--- config.mk ---
export PLATFORM = ihp-sg13g2
export DESIGN_NAME = fifo_wr_feeder
export DESIGN_NICKNAME = d
export VERILOG_FILES = /design/src/rtl/fifo_wr_feeder.sv
export SDC_FILE = /design/constraint.sdc
export NUM_CORES = 1
export LEC_CHECK = 0
export CAP_MARGIN = 20
export CORE_AREA = 18 18 90 93
export DETAILED_ROUTE_END_ITERATION = 10
export DIE_AREA = 0 0 108 111
export DONT_BUFFER_PORTS = 1
export PLACE_DENSITY = 0.88
export SETUP_SLACK_MARGIN = 0.05
export SYNTH_ARGS = -nofsm -noshare
export SYNTH_HDL_FRONTEND = slang
export SYNTH_SLANG_ARGS = --single-unit
export TNS_END_PERCENT = 20
--- constraint.sdc ---
create_clock -name iWCLK -period 2.4 [get_ports iWCLK]
set_clock_uncertainty 0.2 [all_clocks]
set_input_delay 0.36 -clock iWCLK [delete_from_list [all_inputs] [get_ports iWCLK]]
set_output_delay 0.36 -clock iWCLK [all_outputs]
set_load 0.05 [all_outputs]
--- src/rtl/fifo_wr_feeder.sv ---
// fifo_wr_feeder: write-side producer for the dual-clock sample FIFO.
// Accepts a length-framed stream of samples from an upstream valid/ready
// source and drives the FIFO write port while respecting the full flag.
// A two-entry buffer (the output register plus one skid register) keeps
// upstream ready driven only from registers. Frame progress is reported
// through busy/done flags and a count of words written.
module fifo_wr_feeder #(
  parameter int DATAWIDTH = 8,
  parameter int CNTW      = 5
) (
  input  logic                 iWCLK,
  input  logic                 iWRST,
  input  logic                 iSTART,
  input  logic [CNTW-1:0]      iLEN,
  input  logic                 iSVALID,
  input  logic [DATAWIDTH-1:0] iSDATA,
  output logic                 oSREADY,
  output logic [DATAWIDTH-1:0] oWDAT,
  output logic                 oWINC,
  input  logic                 iFULL,
  output logic                 oBUSY,
  output logic                 oDONE,
  output logic [CNTW-1:0]      oWCNT
);

  typedef enum logic {
    IDLE = 1'b0,
    XFER = 1'b1
  } state_t;

  state_t               state_q;
  logic [CNTW-1:0]      len_q;
  logic [CNTW-1:0]      inCnt_q;
  logic [CNTW-1:0]      wcnt_q;
  logic [DATAWIDTH-1:0] wdat_q;
  logic [DATAWIDTH-1:0] skidD_q;
  logic                 winc_q;
  logic                 skidV_q;
  logic                 done_q;

  logic                 sready;
  logic                 accept;
  logic                 wrOk;
  logic                 lastWr;

  // Ready depends only on registers: the frame is active, the skid slot is
  // free, and the frame has not yet taken all of its words from upstream.
  assign sready = (state_q == XFER) & ~skidV_q & (inCnt_q != len_q);
  assign accept = iSVALID & sready;
  assign wrOk   = winc_q & ~iFULL;
  // In XFER len_q is never zero, so len_q-1 cannot underflow there.
  assign lastWr = wrOk & (wcnt_q == (len_q - CNTW'(1)));

  assign oSREADY = sready;
  assign oWDAT   = wdat_q;
  assign oWINC   = winc_q;
  assign oBUSY   = (state_q == XFER);
  assign oDONE   = done_q;
  assign oWCNT   = wcnt_q;

  // Frame control FSM together with the output register and skid buffer.
  always_ff @(posedge iWCLK or posedge iWRST) begin
    if (iWRST) begin
      state_q <= IDLE;
      len_q   <= '0;
      inCnt_q <= '0;
      wcnt_q  <= '0;
      wdat_q  <= '0;
      skidD_q <= '0;
      winc_q  <= 1'b0;
      skidV_q <= 1'b0;
      done_q  <= 1'b0;
    end else begin
      done_q <= 1'b0;

      case (state_q)
        IDLE: begin
          if (iSTART) begin
            len_q   <= iLEN;
            inCnt_q <= '0;
            wcnt_q  <= '0;
            if (iLEN != '0) begin
              state_q <= XFER;
            end else begin
              done_q <= 1'b1;
            end
          end
        end
        XFER: begin
          if (accept) begin
            inCnt_q <= inCnt_q + CNTW'(1);
          end
          if (wrOk) begin
            wcnt_q <= wcnt_q + CNTW'(1);
          end
          if (lastWr) begin
            state_q <= IDLE;
            done_q  <= 1'b1;
          end
        end
      endcase

      // The output register may take a new word whenever it is empty or its
      // word is being written this edge. The skid word is older than anything
      // upstream, so it always goes first; ready is low while the skid is full,
      // so both sources never compete on the same edge.
      if (~winc_q | ~iFULL) begin
        if (skidV_q) begin
          wdat_q  <= skidD_q;
          winc_q  <= 1'b1;
          skidV_q <= 1'b0;
        end else if (accept) begin
          wdat_q <= iSDATA;
          winc_q <= 1'b1;
        end else begin
          winc_q <= 1'b0;
        end
      end else if (accept) begin
        skidD_q <= iSDATA;
        skidV_q <= 1'b1;
      end
    end
  end

endmodule

--- ihp-sg13g2_excerpts/config.mk ---
# From ihp-sg13g2/config.mk (excerpt)
# A value set with ?= is a default, which the design's own settings replace.
export DONT_USE_CELLS += \
sg13g2_lgcp_1 \
sg13g2_sighold \
sg13g2_slgcp_1 \
sg13g2_dfrbp_2
export IO_PLACER_V ?= Metal2
export IO_PLACER_H ?= Metal3
export CORE_MARGIN ?= 17.5
export PLACE_DENSITY ?= 0.65
export MIN_ROUTING_LAYER    ?= Metal2
export MAX_ROUTING_LAYER    ?= Metal5
--- ihp-sg13g2_excerpts/tech.lef ---
# From ihp-sg13g2/lef/sg13g2_tech.lef (excerpt)
LAYER Metal1
  TYPE ROUTING ;
  DIRECTION HORIZONTAL ;
  PITCH 0.42 ;
  WIDTH 0.16 ;
END Metal1
LAYER Metal2
  TYPE ROUTING ;
  DIRECTION VERTICAL ;
  PITCH 0.48 ;
  WIDTH 0.20 ;
END Metal2
LAYER Metal3
  TYPE ROUTING ;
  DIRECTION HORIZONTAL ;
  PITCH 0.42 ;
  WIDTH 0.20 ;
END Metal3
LAYER Metal4
  TYPE ROUTING ;
  DIRECTION VERTICAL ;
  PITCH 0.48 ;
  WIDTH 0.20 ;
END Metal4
LAYER Metal5
  TYPE ROUTING ;
  DIRECTION HORIZONTAL ;
  PITCH 0.42 ;
  WIDTH 0.20 ;
END Metal5
# From ihp-sg13g2/lef/sg13g2_stdcell.lef (excerpt)
SITE CoreSite
  CLASS CORE ;
  SIZE 0.48 BY 3.78 ;
END CoreSite
--- ihp-sg13g2_excerpts/setRC.tcl ---
# From ihp-sg13g2/setRC.tcl (excerpt)
# Resistance in kohm and capacitance in pF, per um of wire. Final timing uses extracted values instead.
set_layer_rc -layer Metal2 -resistance 2.53519E-03 -capacitance 1.69121E-04
set_layer_rc -layer Metal3 -resistance 1.54329E-03 -capacitance 1.82832E-04
set_layer_rc -layer Metal4 -resistance 6.31424E-04 -capacitance 1.66454E-04
set_layer_rc -layer Metal5 -resistance 6.84051E-04 -capacitance 8.57431E-05
set_wire_rc -signal -resistance 2.07259E-03 -capacitance 1.73072E-04
set_wire_rc -clock -resistance 2.48603E-03 -capacitance 1.44812E-04
--- ihp-sg13g2_excerpts/cells.lib ---
/* An excerpt, not the whole library; the values are those that the flow read. Cells: for some kinds
   of gate, the type with the most total area after synthesis (run 1). It also covers part of the
   worst setup path after layout (run 1). Some of that path's arcs have their delay table, with only
   the index points near the path's slews and loads. Of an arc's conditions, only those that set its
   delay on the path are kept. Other cells, attributes and tables are omitted. */
/* ihp-sg13g2/lib/sg13g2_stdcell_typ_1p20V_25C.lib */
library (sg13g2_stdcell_typ_1p20V_25C) {
  delay_model : table_lookup;
  capacitive_load_unit (1,pf);
  leakage_power_unit : "1pW";
  time_unit : "1ns";
  voltage_unit : "1V";
  nom_temperature : 25;
  nom_voltage : 1.2;
  operating_conditions (sg13g2_stdcell_typ_1p20V_25C) {
    process : 1;
    temperature : 25;
    voltage : 1.2;
  }
  lu_table_template (TIMING_DELAY_7x7ds1) {
    variable_1 : input_net_transition;
    variable_2 : total_output_net_capacitance;
  }
  cell (sg13g2_a21oi_1) {
    area : 9.072;
    pin (Y) {
      direction : "output";
      function : "!((A1*A2)+B1)";
      timing () {
        related_pin : "A1";
        timing_sense : negative_unate;
        timing_type : combinational;
        cell_rise (TIMING_DELAY_7x7ds1) {
          index_1 ("0.0186, 0.0966, 0.174");
          index_2 ("0.039, 0.0648");
          values ( \
            "0.268736, 0.417645", \
            "0.301619, 0.450773", \
            "0.33006, 0.479457" \
          );
        }
      }
    }
    pin (A1) {
      direction : "input";
      capacitance : 0.00301392;
    }
    pin (A2) {
      direction : "input";
      capacitance : 0.00304949;
    }
    pin (B1) {
      direction : "input";
      capacitance : 0.00287829;
    }
  }
  cell (sg13g2_a221oi_1) {
    area : 14.5152;
    cell_leakage_power : 157.856;
    pin (Y) {
      direction : "output";
      function : "!((A1*A2)+(B1*B2)+C1)";
    }
    pin (A1) {
      direction : "input";
      capacitance : 0.00296655;
    }
    pin (A2) {
      direction : "input";
      capacitance : 0.00300247;
    }
    pin (B1) {
      direction : "input";
      capacitance : 0.00292453;
    }
    pin (B2) {
      direction : "input";
      capacitance : 0.00302059;
    }
    pin (C1) {
      direction : "input";
      capacitance : 0.0028559;
    }
  }
  cell (sg13g2_dfrbpq_1) {
    area : 48.9888;
    cell_leakage_power : 510.516;
    pin (Q) {
      direction : "output";
      function : "IQ";
      timing () {
        related_pin : "CLK";
        timing_sense : non_unate;
        timing_type : rising_edge;
        cell_rise (TIMING_DELAY_7x7ds1) {
          index_1 ("0.0186, 0.0966");
          index_2 ("0.001, 0.0234, 0.039");
          values ( \
            "0.156312, 0.221556, 0.264872", \
            "0.193883, 0.259702, 0.303134" \
          );
        }
      }
    }
    pin (CLK) {
      direction : "input";
      capacitance : 0.00276968;
    }
    pin (D) {
      direction : "input";
      capacitance : 0.00141962;
    }
    pin (RESET_B) {
      direction : "input";
      capacitance : 0.00508666;
    }
    ff (IQ,IQN) {
      clear : "RESET_B'";
      clocked_on : "CLK";
      next_state : "D";
    }
  }
  cell (sg13g2_mux2_1) {
    area : 18.144;
    cell_leakage_power : 246.339;
    pin (X) {
      direction : "output";
      function : "(!S*A0)+(S*A1)";
    }
    pin (A0) {
      direction : "input";
      capacitance : 0.00278055;
    }
    pin (A1) {
      direction : "input";
      capacitance : 0.00288461;
    }
    pin (S) {
      direction : "input";
      capacitance : 0.00505031;
    }
  }
  cell (sg13g2_nor2_1) {
    area : 7.2576;
    cell_leakage_power : 82.9235;
    pin (Y) {
      direction : "output";
      function : "!(A+B)";
    }
    pin (A) {
      direction : "input";
      capacitance : 0.00304068;
    }
    pin (B) {
      direction : "input";
      capacitance : 0.00291906;
    }
  }
  cell (sg13g2_nor3_2) {
    area : 16.3296;
    pin (Y) {
      direction : "output";
      function : "!(A+B+C)";
      timing () {
        related_pin : "B";
        timing_sense : negative_unate;
        timing_type : combinational;
        cell_fall (TIMING_DELAY_7x7ds1) {
          index_1 ("0.0186, 0.0966, 0.174, 0.3294");
          index_2 ("0.001, 0.0468, 0.078");
          values ( \
            "0.0259962, 0.0790378, 0.113762", \
            "0.0530125, 0.125909, 0.163097", \
            "0.0680966, 0.161696, 0.204908", \
            "0.0881933, 0.215769, 0.270692" \
          );
        }
      }
    }
    pin (A) {
      direction : "input";
      capacitance : 0.00575969;
    }
    pin (B) {
      direction : "input";
      capacitance : 0.0057518;
    }
    pin (C) {
      direction : "input";
      capacitance : 0.00557185;
    }
  }
  cell (sg13g2_xor2_1) {
    area : 14.5152;
    pin (X) {
      direction : "output";
      function : "(A^B)";
      timing () {
        related_pin : "A";
        timing_sense : positive_unate;
        timing_type : combinational;
        when : "!B";
        cell_rise (TIMING_DELAY_7x7ds1) {
          index_1 ("0.0186, 0.0966, 0.174, 0.3294");
          index_2 ("0.001, 0.0234");
          values ( \
            "0.0718354, 0.20564", \
            "0.108702, 0.241829", \
            "0.133612, 0.266107", \
            "0.170334, 0.302101" \
          );
        }
      }
    }
    pin (A) {
      direction : "input";
      capacitance : 0.00574527;
    }
    pin (B) {
      direction : "input";
      capacitance : 0.00513561;
    }
  }
}
## Use of the excerpt's cells after synthesis (run 1)

Instances and area:

| cell | count | total area (um^2) |
|---|---|---|
| dfrbpq_1 | 35 | 1714.6 |
| mux2_1 | 14 | 254.0 |
| a221oi_1 | 9 | 130.6 |
| nor2_1 | 18 | 130.6 |
| xor2_1 | 8 | 116.1 |
| a21oi_1 | 5 | 45.4 |
| nor3_2 | 1 | 16.3 |
| other types (20) | 90 | 856.4 |
| total | 180 | 3264.1 |

## Slew, load and delay along the final worst setup path (run 1)

Loads are pin plus wire capacitance. Wire resistance can move a delay away from a plain table lookup.

| start of the path | value |
|---|---|
| path type | register to output |
| clock arrival at the launching flip-flop | 0.2166 ns |

Arc by arc:

| cell | pins | transitions | input wire delay (ns) | input slew (ns) | load capacitance (pF) | cell delay (ns) |
|---|---|---|---|---|---|---|
| dfrbpq_1 | CLK->Q | rise->rise | 0.0000 | 0.0391 | 0.0320 | 0.2551 |
| xor2_1 | A->X | rise->rise | 0.0009 | 0.1354 | 0.0092 | 0.1700 |
| nor3_2 | B->Y | rise->fall | 0.0001 | 0.1074 | 0.0172 | 0.0819 |
| a21oi_1 | A1->Y | fall->rise | 0.0001 | 0.0541 | 0.0540 | 0.3698 |

| end of the path | value |
|---|---|
| data arrival time | 1.0953 ns |
| data required time | 1.8400 ns |
| path slack | 0.7447 ns |

==> impl_metrics.py, run 1 <==
metrics = {
    "outcome": {
        "outcome": "finished clean",
    },
    "routing": {
        "drc": 0,
        "wl_metal4_um": 101,
        "dr.pass1.iters": 4,
        "vias": 1349,
        "routed.top_layer": "Metal4",
        "drt_iter0_drc": 95,
        "drtAntennaViolNets": 0,
        "wl_metal2_um": 3330,
        "wl_metal3_um": 2480,
        "via_per_inst": 6.88,
        "wl_per_cell_um": 30.1,
        "totalWireLength_um": 5900,
    },
    "timing": {
        "grt_setup_unrepaired": "false",
        "max_freq_ghz": 0.604,
        "drv_fanout": 0,
        "setup_viol": 0,
        "finalHoldViolations": 0,
        "tns_ns": 0,
        "fin_crit_ns": 1.66,
        "tightest_slew_ns": 0.460,
        "slew_headroom_pct": 81.6,
        "maxSlewViolCount": 0,
        "fin_crit_sh_pct": 69.0,
    },
    "finish": {
        "n_antenna_cell": 0,
        "area_growth_pct": 4.34,
        "nets": 211,
        "drive_above_1_share_pct": 5.61,
    },
    "synth": {
        "synthCells": 180,
        "synth_warnings": 1,
        "yosys.area.top_type_share_pct": 52.5,
        "synth-seq-area-share_pct": 52.5,
        "netlist_area_um2": 3260,
        "synth.most_common_cell": "dfrbpq_1",
        "yosys.area.top_type": "dfrbpq_1",
        "yosys-top-cells-area": "dfrbpq_1, mux2_1, a221oi_1",
        "syn_area_per_cell_um2": 18.1,
        "yosysUniqueCellTypes": 27,
        "postSynthNetCount": 198,
        "synth-main-ff-cell": "dfrbpq_1",
        "synth_commonest_cells": "dfrbpq_1, nor2_1, inv_1, mux2_1, o21ai_1",
        "yosys_register_bits": 35,
    },
    "floorplan": {
        "die-height_um": 111,
        "die-width_um": 108,
        "start_util_pct": 63.5,
        "num_tap_cells": 0,
        "core_area_um2": 5140,
        "ioPinCount": 35,
        "rows": 19,
        "die-area_um2": 12000,
    },
    "worst_setup_path": {
        "critical_path_buf_inv_count": 0,
        "path_class": "reg -> out",
        "end_kind": "output pin",
        "crit_path_cell_trace": "xor2_1 > nor3_2 > a21oi_1",
        "startpoint_type": "flop",
        "arrival_ns": 1.10,
        "crit_family": "compound AO/OA/AOI/OAI gates",
        "critPathMaxFanout": 5,
        "worst_path_max_delay_cell": "a21oi_1",
        "max_stage_delay_ns": 0.37,
        "crit_required_ns": 1.84,
    },
    "clock_network": {
        "root_buffer": "buf_4",
        "htree_levels": 3,
        "cts_setup_buffers": 0,
        "cts_resized": 0,
        "clk_pin_slew_ns": 0.04,
        "cts_max_path_buffers": 2,
        "cts.sinks": 35,
        "cts_hold_buf": 0,
        "cts_tree": "done",
        "cts_buffers": 9,
        "clk_latency_ns": 0.22,
    },
    "global_routing": {
        "grt_overflow": 0,
        "track_usage_pct": 7.36,
        "grt_pass1_vias": 1396,
        "antenna_found_initial": 0,
        "grt_pass1_wl_um": 9580,
        "grt_max_degree": 9,
    },
    "pwr": {
        "power_frac_clock_pct": 12.0,
        "seqPwrFrac_pct": 64.6,
        "power.total_mw": 2.37,
        "switching_share_pct": 34.1,
        "power_frac_comb_pct": 23.4,
        "leakagePower_nw": 126,
        "switchingPower_mw": 0.808,
        "ir_drop_v": 0.00288,
        "powerDensity_nw_per_um2": 697,
        "p_int_mw": 1.56,
    },
    "placement": {
        "hpwl_um": 4470,
        "routabilityCongestion": 0.502,
        "io_buffers": 0,
    },
    "min_path": {
        "hp-class": "in -> reg",
    },
    "run": {
        "maxCapViolations": 0,
    },
}
power by group through the flow:
stage	clock (mW)	combinational, mW	sequential, mW
2_1_floorplan	0	0.479	1.47
3_3_place_gp	0	0.506	1.53
3_5_place_dp	0	0.546	1.54
4_1_cts	0.291	0.551	1.53
5_1_grt	0.318	0.616	1.56
6_report	0.284	0.556	1.53
layout make-up:
type / instances / area (µm²)
Timing Repair Buffer: 9 / 65.3
Fill cell: 249 / 1730
Inverter: 14 / 76.2
Clock buffer: 9 / 131
Clock inverter: 5 / 27.2
Multi-Input combinational cell: 124 / 1390
Sequential cell: 35 / 1710
metal layers:
metal,vias to the layer above,GRT usage [%]
Metal2,639,20.2
Metal4,0,0.0409
Metal1,685,-
Metal3,25,10.7
Metal5,-,0
path summary, 6_finish.rpt:
check / depth (start not counted) / from / slack (ns) / to
setup reg to reg: 5 / oBUSY$_DFF_PP0_ / 0.78 / skidD_q[5]$_DFFE_PP0P_
setup / recovery: 3 / len_q[1]$_DFFE_PP0P_ / 0.74 / oSREADY
hold / removal: 2 / iSDATA[2] / 0.05 / oWDAT[2]$_DFFE_PP0P_
hold reg to reg: 1 / skidD_q[0]$_DFFE_PP0P_ / 0.13 / skidD_q[0]$_DFFE_PP0P_
max in group asynchronous: 3 / iWRST / 1.32 / oBUSY$_DFF_PP0_
min in group asynchronous: 1 / iWRST / 0.14 / oWDAT[1]$_DFFE_PP0P_
logic make-up after synthesis:
| group | after synthesis | share of synthesized area [%] |
|---|---|---|
| muxes | 14 | 7.78 |
| DFF | 35 | 52.5 |
| AOI/OAI and AO/OA | 31 | 10.5 |
| buffers and inverters | 21 | 4.84 |
| xor gates and xnor gates | 13 | 5.78 |
| and+or+nand+nor | 66 | 18.6 |
sequential cells by signal, indices dropped and copies added, names as in the netlist:
register and count:
inCnt_q 5, len_q 5, oDONE 1, oWDAT 8, oBUSY 1, skidV_q 1
skidD_q 8, oWCNT 5, oWINC 1
placed cells by master, fill, tap and decap left out:
cell type and n:
o21ai_1 13, nand4_1 5, xnor2_1 5, nor2b_1 3, nor2_2 1, nand2_1 8
nand3_1 4, or4_1 1, a21o_1 3, nand2b_1 2, nor3_2 1, dfrbpq_1 35
a221oi_1 9, nand3b_1 6, mux2_1 14, nor2_1 18, inv_1 19, buf_1 9
and3_1 1, and2_1 2, or2_1 11, xor2_1 8, nor4_1 3, a22oi_1 1
a21oi_1 5, buf_4 9
per-stage QoR:
step | hold WS (ns) | instance area (µm²) | setup WS [ns] | util, % | instances
after floorplan | 0.100 | 3260 | 0.906 | - | 180
after global placement | 0.110 | 3250 | 0.874 | 63.2 | 182
after detailed placement | 0.115 | 3250 | 0.822 | 63.2 | 182
after CTS | 0.0416 | 3410 | 0.743 | 66.3 | 196
after global routing | 0.0351 | 3410 | 0.677 | 66.3 | 196
final | 0.0503 | 3410 | 0.745 | 66.3 | 196
worst reg2reg max path, delay by kind of cell, from the launching register on:
family,cells,stage delay (ns)
AND/OR/NAND/NOR,3,0.52
flip-flops,1,0.37
multiplexers,1,0.22
AO/OA/AOI/OAI,1,0.20
No activity file was read; power rests on OpenSTA's default activity.
==> run 2, diff against run 1 <==
--- a/config.mk
+++ b/config.mk
@@ -6,11 +6,11 @@
 export NUM_CORES = 1
 export LEC_CHECK = 0
 export CAP_MARGIN = 20
-export CORE_AREA = 18 18 90 93
+export CORE_AREA = 18 18 93 96
 export DETAILED_ROUTE_END_ITERATION = 10
-export DIE_AREA = 0 0 108 111
+export DIE_AREA = 0 0 111 114
 export DONT_BUFFER_PORTS = 1
-export PLACE_DENSITY = 0.88
+export PLACE_DENSITY = 0.82
 export SETUP_SLACK_MARGIN = 0.05
 export SYNTH_ARGS = -nofsm -noshare
 export SYNTH_HDL_FRONTEND = slang
==> constraint.sdc (replaced) <==
create_clock -name iWCLK -period 1.6 [get_ports iWCLK]
set_clock_uncertainty 0.2 [all_clocks]
set_input_delay 0.24 -clock iWCLK [delete_from_list [all_inputs] [get_ports iWCLK]]
set_output_delay 0.24 -clock iWCLK [all_outputs]
set_load 0.05 [all_outputs]
==> impl_metrics.py, run 2 (synthesis gave the netlist of run 1 again) <==
metrics = {
    "placement": {
        "placedInstanceArea_um2": 3320,
        "pre_cts_ws_ns": 0.131,
        "io_buffers": 0,
        "hpwl_um": 4460,
        "routabilityCongestion": 0.507,
    },
    "pwr": {
        "ir_drop_v": 0.0103,
        "leakagePower_nw": 143,
        "powerDensity_nw_per_um2": 966,
    },
    "finish": {
        "final_cell_mix": "dfrbpq_1, inv_1, nor2_1",
        "final_common_cell": "dfrbpq_1",
        "nets": 236,
        "n_antenna_cell": 0,
        "area_growth_pct": 14.8,
        "ff_latch_area_um2": 1710,
        "multi_input_area_um2": 1390,
        "drive_above_1_share_pct": 7.24,
        "fin_area_um2": 3750,
        "fillerInstances": 253,
    },
    "timing": {
        "fin_crit_sh_pct": 91.8,
        "tightest_slew_ns": 0.312,
        "grt_setup_unrepaired": "false",
        "drv_fanout": 0,
        "slew_headroom_pct": 87.6,
        "setup_viol": 0,
        "tns_ns": 0,
        "fin_ws_ns": 0.131,
        "max_freq_ghz": 0.681,
        "finalHoldViolations": 0,
        "fin_crit_ns": 1.47,
        "maxSlewViolCount": 0,
    },
    "routing": {
        "totalWireLength_um": 6040,
        "drtAntennaViolNets": 0,
        "wl_per_cell_um": 27.3,
        "via_per_inst": 6.77,
        "drt_iter0_drc": 150,
        "vias": 1497,
        "drc": 0,
        "dr.pass1.iters": 4,
    },
    "clock_network": {
        "cts_tree": "done",
        "cts.sinks": 35,
        "root_buffer": "buf_4",
        "cts_buffers": 9,
        "cts_max_path_buffers": 2,
        "clk_latency_ns": 0.22,
        "clk_pin_slew_ns": 0.04,
        "htree_levels": 3,
    },
    "worst_setup_path": {
        "ff2ff_path_depth": 5,
        "arrival_ns": 1.34,
        "max_stage_delay_ns": 0.25,
        "end_kind": "flop",
        "path_class": "reg -> reg",
        "crit_required_ns": 1.47,
        "startpoint_type": "flop",
        "rr_startpoint": "inCnt_q[0]$_DFFE_PP0P_",
        "rrSetupSlack_ns": 0.13,
        "critPathMaxFanout": 8,
        "crit_path_cell_trace": "xor2_1 > nor2_1 > a21oi_1 > and2_1 > a221oi_1",
        "worst_path_max_delay_cell": "dfrbpq_1",
        "timing.rr.end": "oWDAT[6]$_DFFE_PP0P_",
    },
    "run": {
        "maxCapViolations": 0,
    },
    "floorplan": {
        "num_tap_cells": 0,
        "ioPinCount": 35,
        "core_area_um2": 5620,
        "start_util_pct": 58.0,
        "die-width_um": 111,
        "rows": 20,
        "die-height_um": 114,
        "die-area_um2": 12700,
    },
    "min_path": {
        "min_path_cells": 2,
        "hp-class": "in -> reg",
        "min_to": "inCnt_q[4]$_DFFE_PP0P_",
        "hp-start": "iSTART",
    },
    "global_routing": {
        "antenna_found_initial": 0,
        "grt_overflow": 0,
        "track_usage_pct": 7.15,
        "grt_max_degree": 9,
        "grt_pass1_wl_um": 9660,
        "grt_pass1_vias": 1471,
    },
    "outcome": {
        "outcome": "finished clean",
    },
}
==> run 2: area by class of cell <==
class | instances | share of cell area [%]
inverters | 14 | 2.03
flip-flops and latches | 35 | 45.8
clock inverters | 5 | 0.726
multi-input cells | 124 | 37.1
repair buffers | 34 | 10.8
clock buffers | 9 | 3.49
==> run 2: timing repair <==
| item | 4_1_cts | 5_1_grt |
|---|---|---|
| setup buffers | 0 | 1 |
| hold buffers | 15 | 0 |
| resized for setup | 0 | 0 |
| setup endpoints to repair | 0 | 6 |
| endpoints found under the hold margin | 23 | 0 |
==> run 2: power by group <==
group | switching (mW) | internal, mW | total [mW]
combinational | 0.604 | 0.467 | 1.07
sequential | 0.410 | 1.73 | 2.14
clock | 0.198 | 0.215 | 0.413
total | 1.21 | 2.41 | 3.62
==> run 2: through the flow <==
step / power, mW / hold slack (ns) / instances / util, %
6_report: 3.62 / 0.0140 / 221 / 66.6
5_1_grt: 3.82 / 0.00369 / 221 / 66.6
4_1_cts: 3.61 / 0.00537 / 220 / 66.2
3_5_place_dp: 3.17 / 0.113 / 191 / 59.0
3_3_place_gp: 3.10 / 0.110 / 191 / 59.0
2_1_floorplan: 2.92 / 0.100 / 180 / -
==> run 2: worst max-delay path by stage <==
stage / slack (ns) / depth (start not counted) / endpoint / start
final: 0.13 / 5 / oWDAT[6]$_DFFE_PP0P_ / inCnt_q[0]$_DFFE_PP0P_
after global routing: 0.07 / 5 / oWDAT[0]$_DFFE_PP0P_ / len_q[0]$_DFFE_PP0P_
after global placement: 0.19 / 5 / skidD_q[4]$_DFFE_PP0P_ / len_q[0]$_DFFE_PP0P_
after detailed placement: 0.13 / 5 / skidD_q[4]$_DFFE_PP0P_ / inCnt_q[0]$_DFFE_PP0P_
after floorplan: 0.19 / 6 / skidD_q[0]$_DFFE_PP0P_ / oBUSY$_DFF_PP0_
after CTS: 0.12 / 5 / skidD_q[0]$_DFFE_PP0P_ / inCnt_q[0]$_DFFE_PP0P_
==> run 2: critical path, delay by kind of cell (launching register included) <==
family                    cells  cell delay, ns
AOI/OAI and AO/OA             2            0.38
xor gates and xnor gates      1            0.13
DFF                           1            0.25
and+or+nand+nor               2            0.37
==> run 2: metal layers <==
layer / part of all wire, % / routed length, µm / GRT usage [%]
Metal2: 54 / 3270 / 20.1
Metal3: 41 / 2460 / 9.92
Metal4: 5.1 / 310 / 0.158
Metal5: 0 / 0 / 0
==> run 3, diff against run 2 <==
==> constraint.sdc (replaced) <==
create_clock -name iWCLK -period 1.6 [get_ports iWCLK]
set_clock_uncertainty 0.2 [all_clocks]
set_input_delay 0 -clock iWCLK [delete_from_list [all_inputs] [get_ports iWCLK]]
set_output_delay 0 -clock iWCLK [all_outputs]
set_load 0.05 [all_outputs]
==> impl_metrics.py, run 3 (synthesis gave the netlist of run 1 again) <==
metrics = {
    "clock_network": {
        "cts_tree": "done",
        "root_buffer": "buf_4",
        "clk_latency_ns": 0.22,
        "cts.sinks": 35,
        "htree_levels": 3,
        "cts_max_path_buffers": 2,
        "cts_buffers": 9,
        "clk_pin_slew_ns": 0.04,
    },
    "finish": {
        "nets": 240,
        "final_common_cell": "dfrbpq_1",
        "fillerInstances": 244,
        "n_antenna_cell": 0,
        "drive_above_1_share_pct": 7.11,
        "area_growth_pct": 17.2,
        "final_cell_mix": "dfrbpq_1, dlygate4sd3_1, inv_1",
    },
    "floorplan": {
        "die-width_um": 111,
        "num_tap_cells": 0,
        "die-height_um": 114,
        "start_util_pct": 58.0,
        "ioPinCount": 35,
        "core_area_um2": 5620,
        "die-area_um2": 12700,
        "rows": 20,
    },
    "placement": {
        "routabilityCongestion": 0.508,
        "io_buffers": 0,
        "pre_cts_ws_ns": 0.0931,
        "hpwl_um": 4680,
    },
    "routing": {
        "via_per_inst": 6.98,
        "totalWireLength_um": 6520,
        "vias": 1571,
        "dr.pass1.iters": 4,
        "drc": 0,
        "drt_iter0_drc": 167,
        "wl_per_cell_um": 29.0,
        "drtAntennaViolNets": 0,
    },
    "timing": {
        "finalHoldViolations": 0,
        "tns_ns": 0,
        "tightest_slew_ns": 0.417,
        "max_freq_ghz": 0.657,
        "grt_setup_unrepaired": "true",
        "fin_crit_sh_pct": 95.2,
        "slew_headroom_pct": 83.4,
        "drv_fanout": 0,
        "fin_ws_ns": 0.0771,
        "fin_crit_ns": 1.52,
        "maxSlewViolCount": 0,
        "setup_viol": 0,
    },
    "pwr": {
        "power_frac_comb_pct": 30.6,
        "ir_drop_v": 0.00662,
        "switchingPower_mw": 1.27,
        "seqPwrFrac_pct": 57.8,
        "leakagePower_nw": 143,
        "power.total_mw": 3.71,
        "switching_share_pct": 34.3,
        "powerDensity_nw_per_um2": 970,
        "power_frac_clock_pct": 11.6,
        "p_int_mw": 2.44,
    },
    "global_routing": {
        "antenna_found_initial": 0,
        "grt_pass1_vias": 1493,
        "grt_pass1_wl_um": 10000,
        "track_usage_pct": 7.45,
        "grt_max_degree": 9,
        "grt_overflow": 0,
    },
    "worst_setup_path": {
        "rr_startpoint": "oBUSY$_DFF_PP0_",
        "worst_path_max_delay_cell": "dlygate4sd3_1",
        "ff2ff_path_depth": 3,
        "rrSetupSlack_ns": 0.10,
        "critPathMaxFanout": 8,
        "startpoint_type": "primary input",
        "arrival_ns": 1.43,
        "crit_required_ns": 1.51,
        "timing.rr.end": "len_q[1]$_DFFE_PP0P_",
        "crit_path_frequent_cell": "dlygate4sd3_1",
        "crit_path_cell_trace": "dlygate4sd3_1 > nor2b_1 > mux2_1 > dlygate4sd3_1",
        "end_kind": "flop",
        "crit_family": "buffers and inverters",
        "path_class": "in -> reg",
        "max_stage_delay_ns": 0.41,
        "critical_path_buf_inv_count": 2,
    },
    "min_path": {
        "hp-start": "iSDATA[4]",
        "hp-class": "in -> reg",
        "min_to": "oWDAT[4]$_DFFE_PP0P_",
        "min_path_cells": 3,
    },
    "outcome": {
        "outcome": "finished clean",
    },
    "run": {
        "maxCapViolations": 0,
    },
}
## run 3: worst register-to-register path, delay by kind of cell, from the launching register on
kind | cells | stage delay [ns]
AND/OR/NAND/NOR | 1 | 0.35
multiplexers | 1 | 0.25
buffers and inverters | 1 | 0.38
flip-flops | 1 | 0.22
## run 3: how the worst max path moves through the flow
stage | from | to | depth (start not counted)
floorplan | oBUSY$_DFF_PP0_ | skidD_q[0]$_DFFE_PP0P_ | 6
global placement | len_q[0]$_DFFE_PP0P_ | skidD_q[4]$_DFFE_PP0P_ | 5
detailed placement | len_q[0]$_DFFE_PP0P_ | skidD_q[2]$_DFFE_PP0P_ | 5
CTS | len_q[0]$_DFFE_PP0P_ | skidD_q[1]$_DFFE_PP0P_ | 5
global route | iSTART | len_q[1]$_DFFE_PP0P_ | 4
finish | iSTART | len_q[1]$_DFFE_PP0P_ | 4
## run 3: cell type report
cell class | instances | area, µm² | area share [%]
clock buffers | 9 | 131 | 3.42
clock inverters | 5 | 27.2 | 0.712
inverters | 14 | 76.2 | 1.99
multi-input cells | 124 | 1400 | 36.6
flip-flops and latches | 35 | 1710 | 44.8
repair buffers | 38 | 477 | 12.5
## run 3: through the flow
stage / area, µm² / utilization, % / std cells / hold WS [ns]
floorplan: 3260 / - / 180 / -0.0910
global placement: 3310 / 58.8 / 190 / -0.0877
detailed placement: 3310 / 58.8 / 190 / -0.0834
CTS: 3790 / 67.4 / 224 / 0.0799
global route: 3820 / 68.0 / 225 / 0.0686
finish: 3820 / 68.0 / 225 / 0.0814
## run 3: routing by layer
metal / wire [µm] / track usage, % / vias up
Metal1: - / - / 740
Metal2: 3490 / 21.4 / 732
Metal3: 2530 / 9.61 / 99
Metal4: 504 / 0.712 / 0
Metal5: 0 / 0 / -
## run 3: power groups by stage
stage	registers (mW)	clock network, mW	logic [mW]
6_report	2.15	0.429	1.14
5_1_grt	2.19	0.464	1.22
4_1_cts	2.14	0.426	1.10
3_5_place_dp	2.15	0	1.02
3_3_place_gp	2.14	0	0.953
2_1_floorplan	2.20	0	0.718
## run 3: repair_timing
| item | CTS | global route |
|---|---|---|
| endpoints found under the setup margin | 0 | 18 |
| hold buffers | 20 | 0 |
| resized for setup | 0 | 3 |
| setup buffers | 0 | 1 |
| hold endpoints to repair | 48 | 0 |
